## src/rtl/hog_stripe_sequencer.sv

```systemverilog
// Stripe sequencer for the HOG accelerator's HP stream channels.
// The image is processed in stripes of rows. For each stripe the sequencer
// loads it from both S00 lanes into the core buffer, starts the core, waits
// for core_done, and then drains the result to both M00 lanes through a
// 2-entry output FIFO.
module hog_stripe_sequencer #(
  parameter int DATA_W   = 64,
  parameter int WIDTH_W  = 10,
  parameter int HEIGHT_W = 11,
  parameter int SROWS_W  = 6,
  parameter int BEAT_W   = 16
) (
  input  logic                  clk,
  input  logic                  rst,
  input  logic                  start,
  input  logic [WIDTH_W-1:0]    cfg_width,
  input  logic [HEIGHT_W-1:0]   cfg_height,
  input  logic [SROWS_W-1:0]    cfg_stripe_rows,
  output logic                  busy,
  output logic                  done,
  output logic                  err,
  input  logic [2*DATA_W-1:0]   s_tdata,
  input  logic [1:0]            s_tvalid,
  input  logic [1:0]            s_tlast,
  output logic [1:0]            s_tready,
  output logic [2*DATA_W-1:0]   m_tdata,
  output logic [1:0]            m_tvalid,
  output logic [1:0]            m_tlast,
  input  logic [1:0]            m_tready,
  output logic [2*DATA_W-1:0]   core_wdata,
  output logic                  core_wr_en,
  output logic                  core_start,
  input  logic                  core_done,
  output logic                  core_rd_en,
  input  logic [2*DATA_W-1:0]   core_rdata
);

  typedef enum logic [2:0] {
    S_IDLE, S_CHECK, S_LOAD, S_PROC, S_WAIT, S_STORE, S_DONE
  } state_t;

  state_t state, state_next;

  logic [WIDTH_W-1:0]  width_q;
  logic [HEIGHT_W-1:0] height_q;
  logic [SROWS_W-1:0]  srows_q;
  logic [HEIGHT_W-1:0] rows_left;
  logic [SROWS_W-1:0]  rows_stripe;
  logic [BEAT_W-1:0]   beats, last_beat, in_cnt, out_cnt, rd_left;
  logic                cfg_zero, in_beat, in_final, out_valid, out_beat, out_final;
  logic                stripe_last, rd_pending, push, pop_mem, wr_ptr, rd_ptr;
  logic [1:0]          fifo_cnt;
  logic [2*DATA_W-1:0] fifo_mem [2];
  logic [2*DATA_W-1:0] head_data;

  // The current stripe size follows rows_left, which only changes after the
  // final store beat, so it is stable for the whole load/process/store cycle.
  assign rows_stripe = (rows_left < HEIGHT_W'(srows_q)) ? rows_left[SROWS_W-1:0] : srows_q;
  assign beats       = BEAT_W'(width_q) * BEAT_W'(rows_stripe);
  assign last_beat   = beats - BEAT_W'(1);
  assign cfg_zero    = (width_q == '0) || (height_q == '0) || (srows_q == '0);
  assign stripe_last = (rows_left == HEIGHT_W'(rows_stripe));

  // Input side: a beat needs both lanes valid at once.
  assign in_beat    = (state == S_LOAD) && (&s_tvalid);
  assign in_final   = (in_cnt == last_beat);
  assign s_tready   = {2{in_beat}};
  assign core_wr_en = in_beat;
  assign core_wdata = s_tdata;

  // Output side: read data arriving this cycle is presented directly when the
  // FIFO is empty, which gives first m_tvalid two cycles after core_done.
  assign out_valid  = (fifo_cnt != 2'd0) || rd_pending;
  assign head_data  = (fifo_cnt != 2'd0) ? fifo_mem[rd_ptr]
                    : (rd_pending ? core_rdata : '0);
  assign out_beat   = out_valid && (&m_tready);
  assign out_final  = (out_cnt == last_beat);
  assign m_tvalid   = {2{out_valid}};
  assign m_tdata    = head_data;
  assign m_tlast    = {2{out_valid && out_final}};
  assign core_rd_en = (state == S_STORE) && (rd_left != '0) &&
                      ((fifo_cnt + {1'b0, rd_pending}) < 2'd2);
  assign push       = rd_pending && !(out_beat && (fifo_cnt == 2'd0));
  assign pop_mem    = out_beat && (fifo_cnt != 2'd0);

  // State register.
  always_ff @(posedge clk or negedge rst) begin
    if (!rst) state <= S_IDLE;
    else      state <= state_next;
  end

  // Next-state logic and state-decoded control outputs.
  always_comb begin
    state_next = state;
    busy       = (state != S_IDLE);
    done       = 1'b0;
    core_start = 1'b0;
    case (state)
      S_IDLE:  if (start) state_next = S_CHECK;
      S_CHECK: state_next = cfg_zero ? S_DONE : S_LOAD;
      S_LOAD:  if (in_beat && in_final) state_next = S_PROC;
      S_PROC: begin
        core_start = 1'b1;
        state_next = S_WAIT;
      end
      S_WAIT:  if (core_done) state_next = S_STORE;
      S_STORE: if (out_beat && out_final) state_next = stripe_last ? S_DONE : S_LOAD;
      S_DONE: begin
        done       = 1'b1;
        state_next = S_IDLE;
      end
      default: state_next = S_IDLE;
    endcase
  end

  // Configuration latch, row bookkeeping, beat counters and the error flag.
  always_ff @(posedge clk or negedge rst) begin
    if (!rst) begin
      width_q   <= '0;
      height_q  <= '0;
      srows_q   <= '0;
      rows_left <= '0;
      in_cnt    <= '0;
      out_cnt   <= '0;
      rd_left   <= '0;
      err       <= 1'b0;
    end else begin
      if ((state == S_IDLE) && start) begin
        width_q  <= cfg_width;
        height_q <= cfg_height;
        srows_q  <= cfg_stripe_rows;
        err      <= 1'b0;
      end
      if (state == S_CHECK) begin
        if (cfg_zero) err <= 1'b1;
        else          rows_left <= height_q;
      end
      if (in_beat) begin
        in_cnt <= in_final ? '0 : in_cnt + BEAT_W'(1);
        if (s_tlast != {2{in_final}}) err <= 1'b1;
      end
      if ((state == S_WAIT) && core_done) begin
        rd_left <= beats;
        out_cnt <= '0;
      end else if (core_rd_en) begin
        rd_left <= rd_left - BEAT_W'(1);
      end
      if (out_beat) begin
        out_cnt <= out_final ? '0 : out_cnt + BEAT_W'(1);
        if (out_final) rows_left <= rows_left - HEIGHT_W'(rows_stripe);
      end
    end
  end

  // Output FIFO pointers, occupancy and the in-flight read flag.
  always_ff @(posedge clk or negedge rst) begin
    if (!rst) begin
      rd_pending <= 1'b0;
      wr_ptr     <= 1'b0;
      rd_ptr     <= 1'b0;
      fifo_cnt   <= 2'd0;
    end else begin
      rd_pending <= core_rd_en;
      if (push)    wr_ptr <= ~wr_ptr;
      if (pop_mem) rd_ptr <= ~rd_ptr;
      case ({push, pop_mem})
        2'b10:   fifo_cnt <= fifo_cnt + 2'd1;
        2'b01:   fifo_cnt <= fifo_cnt - 2'd1;
        default: fifo_cnt <= fifo_cnt;
      endcase
    end
  end

  // FIFO storage; entries are only read while the occupancy marks them valid.
  always_ff @(posedge clk) begin
    if (push) fifo_mem[wr_ptr] <= core_rdata;
  end

endmodule

```

## config.mk

```make
export PLATFORM = asap7
export DESIGN_NAME = hog_stripe_sequencer
export DESIGN_NICKNAME = d
export VERILOG_FILES = /design/src/rtl/hog_stripe_sequencer.sv
export SDC_FILE = /design/constraint.sdc
export NUM_CORES = 1
export LEC_CHECK = 0
export BUFFER_PORTS_ARGS = -buffer_cell BUFx4_ASAP7_75t_R
export CAP_MARGIN = 10
export CORE_UTILIZATION = 50
export CORNER = TC
export DETAILED_ROUTE_END_ITERATION = 12
export PLACE_DENSITY = 0.76
export RECOVER_POWER = 25
export SETUP_SLACK_MARGIN = 5.0
export SYNTH_ARGS = -nofsm -noshare
export SYNTH_HDL_FRONTEND = slang
export SYNTH_SLANG_ARGS = --single-unit
export TNS_END_PERCENT = 1
```

## constraint.sdc

```tcl
# times in ps, capacitances in fF
create_clock -name clk -period 2080 [get_ports clk]
set_input_delay 312 -clock clk [delete_from_list [all_inputs] [get_ports clk]]
set_output_delay 312 -clock clk [all_outputs]
set_load 2 [all_outputs]
```

# Word-level counts from Yosys, hierarchy flattened
# Memories as Yosys holds them, arrays and structs flattened.
# Index checks and enable logic that the tools add are counted.
dict set report totals {
  inputBits 293
  n_memories 1
  regBits 95
  out_inout_bits 268
  ram_bits 256
}
dict set report op_classes {
  magnitude_cmp 2
  reduce_logical 30
  bitwise_logic 2
  multipliers 1
  addsub 8
  eq_ne 16
  muxes 30
}
# name depth width rd rd_ports_with_merged_regs wr line_no
set memory_table {}
lappend memory_table {fifo_mem 2 128 1 0 1 53} ;# logic [2*DATA_W-1:0] fifo_mem [2];
# cell count
set op_table {}
lappend op_table {{$mux 128} 2}
lappend op_table {{$mux 16} 6}
lappend op_table {{$mux 11} 4}
lappend op_table {{$add 16x1->16 const B} 2}
lappend op_table {{$eq 16x16->1} 2}
lappend op_table {{$sub 16x1->16 const B} 2}
lappend op_table {{$mux 3} 6}
lappend op_table {{$pmux 3 s6} 1}
lappend op_table {{$mul 10x6->16} 1}
lappend op_table {{$reduce_bool 16->1} 1}
lappend op_table {{$logic_and 1x1->1} 12}
lappend op_table {{$eq 11x6->1} 1}
lappend op_table {{$logic_not 11->1} 1}
lappend op_table {{$lt 11x6->1} 1}
lappend op_table {{$sub 11x6->11} 1}
lappend op_table {{$logic_not 10->1} 1}
lappend op_table {{$eq 3x3->1 const B} 3}
lappend op_table {{$mux 1} 9}
lappend op_table {{$reduce_bool 2->1} 4}
lappend op_table {{$eq 3x2->1 const B} 2}
lappend op_table {{$logic_not 6->1} 1}
lappend op_table {{$mux 6} 1}
lappend op_table {{$ne 2x1->1 const B} 2}
lappend op_table {{$ne 2x2->1 const B} 2}
lappend op_table {{other kinds (17)} 21}

# Longest topological paths before layout
# Gate-level depths: netlist of run 1.
dict set report depth {
  depth_word 8
  ltp_mapped 35
  depth_no_buf 31
}

# Worst setup path before layout of run 1
# Ideal clock, no wire load.
dict set report synth_path {
  path_type {register to output}
  startpoint {register rows_left[3]}
  endpoint {output m_tlast[1]}
  path_stages_with_launch 30
  arrival_ps 1054.3
  setup_slack_ps 713.7
  t_required_ps 1768.0
  n_path_buf 3
  path_cell_list {DFFASRHQNx1 > XNOR2x2 > NAND3x1 > AO31x2 > AO32x1 > BUFx6f > AND2x4 > AO21x1 > BUFx2 > OR2x2 > FAx1 > FAx1 > INVx1 > FAx1 > INVx1 > FAx1 > MAJx2 > MAJx2 > MAJx2 > MAJx2 > XNOR2x2 > AND2x2 > AND3x1 > XNOR2x1 > XNOR2x2 > OR4x1 > OR3x1 > OR4x1 > AOI21x1 > BUFx2}
}
dict set report synth_via {
  elab_chain_cells 6
}
# element line_no
set synth_rtl {}
lappend synth_rtl {{start: declaration} 47} ;# logic [HEIGHT_W-1:0] rows_left;
lappend synth_rtl {{start signal: assignment} 136} ;# else rows_left <= height_q;
lappend synth_rtl {{start signal: assignment} 150} ;# if (out_final) rows_left <= rows_left - HEIGHT_W'(rows_stripe);
lappend synth_rtl {{$lt 11x6->1} 58} ;# assign rows_stripe = (rows_left < HEIGHT_W'(srows_q)) ? rows_left[SROWS_W-1:0] : srows_q;
lappend synth_rtl {{$mux 6 (*)} 58}
lappend synth_rtl {{$mul 10x6->16 (*)} 59} ;# assign beats = BEAT_W'(width_q) * BEAT_W'(rows_stripe);
lappend synth_rtl {{$sub 16x1->16 (*)} 60} ;# assign last_beat = beats - BEAT_W'(1);
lappend synth_rtl {{$eq 16x16->1 (*)} 77} ;# assign out_final = (out_cnt == last_beat);
lappend synth_rtl {{$logic_and 1x1->1 (*)} 80} ;# assign m_tlast = {2{out_valid && out_final}};
lappend synth_rtl {{end: declaration} 28} ;# output logic [1:0] m_tlast,
# Every way passes the cells marked *; elsewhere a longest branch is shown, timed or not.

# Final worst setup path of run 1
dict set report layout_path {
  startpoint {register rows_left[4]}
  endpoint {output m_tlast[0]}
}
# Same word-level chain as after synthesis.

==> flow_summary_export.csv, run 1 <==
group,metric,value,unit
outcome,status,"complete, but fails checks",
outcome,violations,"capacitance limit, slew limit",
synth,synth_area,314,um^2
clock_tree,cts_max_path_buffers,3,
clock_tree,clk-insertion-delay-late,94,ps
clock_tree,clkSlewWorstSetupHoldPaths,16,ps
synth,synth-main-ff-cell,"DFFHQNx1",
layout,fin_nets,3077,
synth,yosysTopAreaCell,"DFFHQNx1",
placed_design,gp_congestion,0.581,
die,die-area,733,um^2
timing,max_slew_margin,-75.5,%
synth,syn_inst,2629,
detailed_routing,wl_m3,3370,um
die,core,621,um^2
timing,fin_skew,9.25,ps
die,io_pins,561,
placed_design,port_buffers,304,
layout,layout_common_cells,"AO21x1 (585), NOR2x1 (464), BUFx4 (302)",
synth,yosys.area.top_type_share,23.7,%
detailed_routing,dr_total_vias,22700,
synth,synth-simple-area-share,26.1,%
timing,slew_viol_final,233,
clock_tree,clock_sinks,351,
worst_setup_path,reg2reg_from,"rows_left[4]",
detailed_routing,m4_length,823,um
synth,ys_seq_area_share,35.2,%
die,die_h,27.1,um
synth,synthTopCellsByArea,"DFFHQNx1 (24%), AO21x1 (16%), NOR2x1 (13%), DFFASRHQNx1 (11%), BUFx2 (7.0%)",
global_routing,grt_pass1_wl,10800,um
layout,synthToLayoutAreaGrowth,8.77,%
layout,fillers,3139,
placed_design,hpwl,4930,um
timing,min_period_over_period,78.5,%
detailed_routing,drt_iter0_markers,549,
detailed_routing,viasPerCell,7.68,
timing,setup_tns,0,ps
synth,synthDistinctLibCells,50,
global_routing,grt_pass1_vias,21400,
worst_hold_path,min_path_type,"reg -> reg",
detailed_routing,routed_wl,6960,um
worst_hold_path,hp-start,"rows_left[10]",
clock_tree,cts_hold_buffers,0,
clock_tree,cts_tree,"done",
clock_tree,cts.repair.resized,0,
worst_setup_path,required,1768,ps
detailed_routing,first_pass_iters,4,
synth,post_synth_xor_area_fraction,5.43,%
layout,drive_gt1_share,21.5,%
die,rows,92,
detailed_routing,wl_per_cell,2.36,um
synth,yosysWarnings,1,
worst_setup_path,r2r_setup_slack,792,ps
detailed_routing,drc,0,
worst_hold_path,holdPathStages,2,
timing,setup_viol,0,
global_routing,grt_max_degree,131,
flow_run,drv_cap,2,
synth,syn_avg_cell_area,0.120,um^2
timing,hold_viol_final,0,
synth,synth_comb_area_leader,"simple AND/OR/NAND/NOR gates",
detailed_routing,ant_nets,0,
timing,rsz0062_at_grt,"false",
die,start_util,50.6,%
worst_setup_path,cp.arrival,1321,ps
detailed_routing,m2_length,2470,um
clock_tree,cts_buffers,21,
layout,final_common_cell,"AO21x1",
timing,fmax,612,MHz
synth,synthAdderAreaFrac,2.72,%
clock_tree,htreeDepth,1,
worst_setup_path,crit_fanout,12,
timing,fin_crit,1633,ps
worst_setup_path,critPathKind,"reg -> out",
worst_setup_path,cp-start-kind,"register",
clock_tree,cts_setup_buffers,0,
worst_setup_path,r2r_cells,23,
worst_setup_path,critical_path.endpoint_type,"output pin",
synth,ys_ff_latch,351,
global_routing,overflow,0,
clock_tree,cts-root-buf,"BUFx8",
worst_setup_path,r2r-end,"out_cnt[3]",
worst_hold_path,whs_endpoint,"rows_left[10]",
synth,synth_compound_area_share,20.1,%
layout,diodes,0,
die,die_w,27.1,um
synth,synthArstFlopShare,27.1,%
timing,worstMarginPinSlew,561,ps
global_routing,grt_use_total,11.0,%
## synth_stat cells, types with 3 or more instances
cell,n
AO22x1,4
AO221x1,7
AOI211x1,3
OA21x2,10
OR2x2,27
AOI21x1,20
XNOR2x1,5
NAND2x1,42
DFFASRHQNx1,95
OA211x2,13
AO32x1,4
NOR3x1,5
BUFx3,4
OAI21x1,16
AND5x1,12
NOR2x1,464
AND4x1,23
NAND3x1,6
OR4x1,16
XOR2x2,17
INVx1,222
BUFx6f,4
AO31x2,3
MAJx2,17
FAx1,31
INVx2,3
AND3x1,204
OR5x1,5
DFFHQNx1,256
OR3x1,50
AO21x1,585
AND2x2,50
XNOR2x2,83
BUFx2,301
## metal layers
| metal | up-vias | part of all wire [%] | track usage (%) |
|---|---|---|---|
| M1 | 8598 | - | - |
| M5 | 108 | 3.3 | 1.90 |
| M4 | 365 | 12 | 3.16 |
| M6 | 0 | 0.79 | 0.806 |
| M7 | - | 0 | 0 |
| M2 | 12200 | 36 | 25.5 |
| M3 | 1412 | 48 | 22.7 |
## metrics by stage
step / worst slack [ps] / util (%) / area [um^2] / hold WS (ps) / instances
finish: 447 / 55.1 / 342 / 69.3 / 2951
global route: 397 / 55.1 / 342 / 72.2 / 2951
CTS: 449 / 55.0 / 342 / 69.0 / 2950
detailed placement: 557 / 53.7 / 333 / 69.2 / 2913
global placement: 578 / 53.7 / 333 / 68.8 / 2913
floorplan: 714 / - / 319 / 67.1 / 2723
## cell type report
cell class	count	area [um^2]	share of cell area, %
Clock buffer	30	7.63	2.23
Tie cell	95	4.16	1.21
Tap cell	184	5.37	1.57
Inverter	225	9.91	2.90
Clock inverter	7	0.846	0.247
Sequential cell	351	111	32.4
Timing Repair Buffer	317	32.6	9.54
Multi-Input combinational cell	1742	171	49.9
## how the worst max path moves through the flow
stage,start,endpoint,slack (ps)
after global routing,rows_left[4],m_tlast[0],397
after floorplan,rows_left[3],m_tlast[1],714
after detailed placement,rows_left[4],m_tlast[1],557
after CTS,rows_left[4],m_tlast[1],449
final,rows_left[4],m_tlast[0],447
after global placement,rows_left[4],m_tlast[1],578
## worst max-delay path: stages (launching register included)
cell	delay [ps]
DFFASRHQNx1	87
XNOR2x1	41
NAND2x1	25
AO31x2	31
AO32x1	67
AND2x2	48
AO21x1	61
OR2x2	40
FAx1	67
FAx1	52
INVx1	19
FAx1	79
INVx1	27
FAx1	154
AND5x1	70
AND2x2	34
AND3x1	50
XNOR2x1	31
XNOR2x2	38
OR4x1	41
OR3x1	49
OR4x1	52
AOI21x1	22
BUFx4	36
## sequential cells by signal, summed over array words and instances, names as in the netlist
name / cells
err: 1
rd_pending: 1
srows_q: 6
fifo_cnt: 2
rows_left: 11
state: 3
rd_ptr: 1
wr_ptr: 1
width_q: 10
fifo_mem: 256
height_q: 11
rd_left: 16
in_cnt: 16
out_cnt: 16
## logic make-up (layout without fill, tap and decap cells)
kind of cell / Yosys count / count (layout)
AO/OA/AOI/OAI: 677 / 677
buffers and inverters: 535 / 579
XOR/XNOR: 106 / 106
other: 1 / 95
flip-flops: 351 / 351
adder cells (fa/ha/maj): 48 / 48
AND/OR/NAND/NOR: 911 / 911
Power of run 1 is left out: the tool's default activity adds up to more than one toggle a clock period on the data nets, which glitch-free logic cannot reach.
==> inputs of run 2 (changes only) <==
--- a/config.mk
+++ b/config.mk
@@ -10,7 +10,7 @@
 export CORE_UTILIZATION = 50
 export CORNER = TC
 export DETAILED_ROUTE_END_ITERATION = 12
-export PLACE_DENSITY = 0.76
+export PLACE_DENSITY = 0.78
 export RECOVER_POWER = 25
 export SETUP_SLACK_MARGIN = 5.0
 export SYNTH_ARGS = -nofsm -noshare
==> constraint.sdc (replaced) <==
# times in ps, capacitances in fF
create_clock -name clk -period 1460 [get_ports clk]
set_input_delay 219 -clock clk [delete_from_list [all_inputs] [get_ports clk]]
set_output_delay 219 -clock clk [all_outputs]
set_load 2 [all_outputs]
==> run 2 against run 1 <==
The run still ends with capacitance limit, slew limit unresolved. Non-clock buffer count increased by 22. Final area increased by 0.74%. Setup slack got worse by 400 ps. First-iteration DRC count increased by 6.0%. Utilization increased by 0.41 points. Die area unchanged. Critical endpoint unchanged. Largest cell class unchanged.
==> flow_summary_export.csv, run 2 (same netlist as run 1, synthesis figures left out) <==
group,metric,value,unit
timing,setup_viol,0,
layout,final_area,345,um^2
timing,worstMarginPinSlew,530,ps
detailed_routing,wl_per_cell,2.36,um
die,start_util,50.6,%
worst_setup_path,cp-endpoint,"m_tlast[0]",
worst_setup_path,critical_path.endpoint_type,"output pin",
clock_tree,clock_sinks,351,
worst_setup_path,critPathKind,"reg -> out",
clock_tree,clk-insertion-delay-late,95,ps
placed_design,dpl_cell_area,334,um^2
worst_setup_path,cp.arrival,1192,ps
clock_tree,cts_max_path_buffers,3,
worst_setup_path,reg2reg_from,"rows_left[4]",
clock_tree,cts-root-buf,"BUFx8",
worst_setup_path,cp-start-kind,"register",
placed_design,gp_congestion,0.599,
timing,max_slew_margin,-65.6,%
die,die-area,733,um^2
worst_setup_path,r2r_cells,31,
die,die_h,27.1,um
outcome,status,"complete, but fails checks",
worst_setup_path,critPathMaxStageDelay,77,ps
detailed_routing,m4_length,872,um
flow_run,drv_cap,1,
placed_design,hpwl,4960,um
layout,final_core_util,55.5,%
detailed_routing,drc,0,
layout,layout_common_cells,"AO21x1 (584), NOR2x1 (464), BUFx4 (303)",
worst_setup_path,cpMaxStageDelayCell,"DFFASRHQNx1",
layout,fin_nets,3099,
worst_setup_path,r2r_setup_slack,262,ps
die,core,621,um^2
layout,diodes,0,
worst_setup_path,crit_fanout,12,
global_routing,grt_max_degree,146,
layout,largest_reg_flops,256,
clock_tree,clkSlewWorstSetupHoldPaths,17,ps
timing,fmax,709,MHz
timing,fin_crit,1411,ps
placed_design,port_buffers,304,
timing,rsz0062_at_grt,"false",
outcome,violations,"capacitance limit, slew limit",
timing,min_period_over_period,96.6,%
detailed_routing,first_pass_iters,4,
layout,top_register,"fifo_mem",
detailed_routing,ant_nets,0,
worst_setup_path,required,1241,ps
die,rows,92,
global_routing,grt_pass1_vias,20900,
layout,synthToLayoutAreaGrowth,9.57,%
clock_tree,cts_tree,"done",
die,io_pins,561,
detailed_routing,routed_wl,7010,um
global_routing,grt_pass1_wl,10700,um
detailed_routing,dr_total_vias,22900,
timing,hold_viol_final,0,
layout,final_common_cell,"AO21x1",
clock_tree,htreeDepth,1,
worst_setup_path,r2r-end,"out_cnt[1]",
detailed_routing,m2_length,2440,um
die,die_w,27.1,um
detailed_routing,drt_iter0_markers,582,
detailed_routing,wl_m3,3340,um
worst_setup_path,timing.critical_path.from,"rows_left[4]",
clock_tree,cts_buffers,21,
global_routing,grt_use_total,11.0,%
timing,setup_tns,0,ps
timing,fin_skew,11.0,ps
timing,holdWs,71.3,ps
timing,slew_viol_final,74,
detailed_routing,viasPerCell,7.69,
global_routing,overflow,0,
layout,drive_gt1_share,22.2,%
worst_hold_path,min_path_type,"reg -> reg",
-- run 2: routing by layer --
layer | global-route usage, % | share of wire (%) | up-vias
M5 | 2.38 | 4.0 | 110
M1 | - | - | 8643
M4 | 2.73 | 12 | 351
M7 | 0.0686 | 0.071 | -
M2 | 25.7 | 35 | 12300
M3 | 22.1 | 48 | 1495
M6 | 1.09 | 0.94 | 8
-- run 2: timing repair --
| item | in CTS | in global routing |
|---|---|---|
| pin swaps | 1 | 5 |
| resized for setup | 2 | 4 |
| endpoints found under the setup margin | 2 | 2 |
| hold buffers | 0 | 0 |
| setup buffers | 1 | 19 |
-- run 2: worst min-delay path by stage --
stage                               start               to  slack (ps)  depth (start not counted)
after CTS                   rows_left[10]    rows_left[10]          72                          2
after detailed placement  fifo_mem[0][83]  fifo_mem[0][83]          71                          2
after floorplan             rows_left[10]    rows_left[10]          67                          2
after global routing        rows_left[10]    rows_left[10]          74                          2
after global placement      rows_left[10]    rows_left[10]          69                          2
final                       rows_left[10]    rows_left[10]          71                          2
-- run 2: area by class of cell --
class | count | area, um^2
Clock buffer | 29 | 7.65
Clock inverter | 8 | 0.962
Fill cell | 3037 | 276
Inverter | 225 | 9.89
Multi-Input combinational cell | 1742 | 171
Sequential cell | 351 | 111
Tap cell | 184 | 5.37
Tie cell | 95 | 4.16
Timing Repair Buffer | 339 | 34.7
-- run 2: stage by stage --
step | setup slack (ps) | std cells
3_3_place_gp | 67.6 | 2915
4_1_cts | 11.8 | 2953
2_1_floorplan | 187 | 2723
6_report | 49.1 | 2973
5_1_grt | 10.6 | 2973
3_5_place_dp | 53.2 | 2915
-- run 2: critical path: cells and delay by family, from the launching register on --
kind | cells | cell delay [ps]
buffers and inverters | 4 | 108
and+or+nand+nor | 8 | 285
AOI/OAI and AO/OA | 4 | 130
DFF | 1 | 77
adders and majority gates | 8 | 301
xor gates and xnor gates | 5 | 188
Power of run 2 is left out for the same reason.
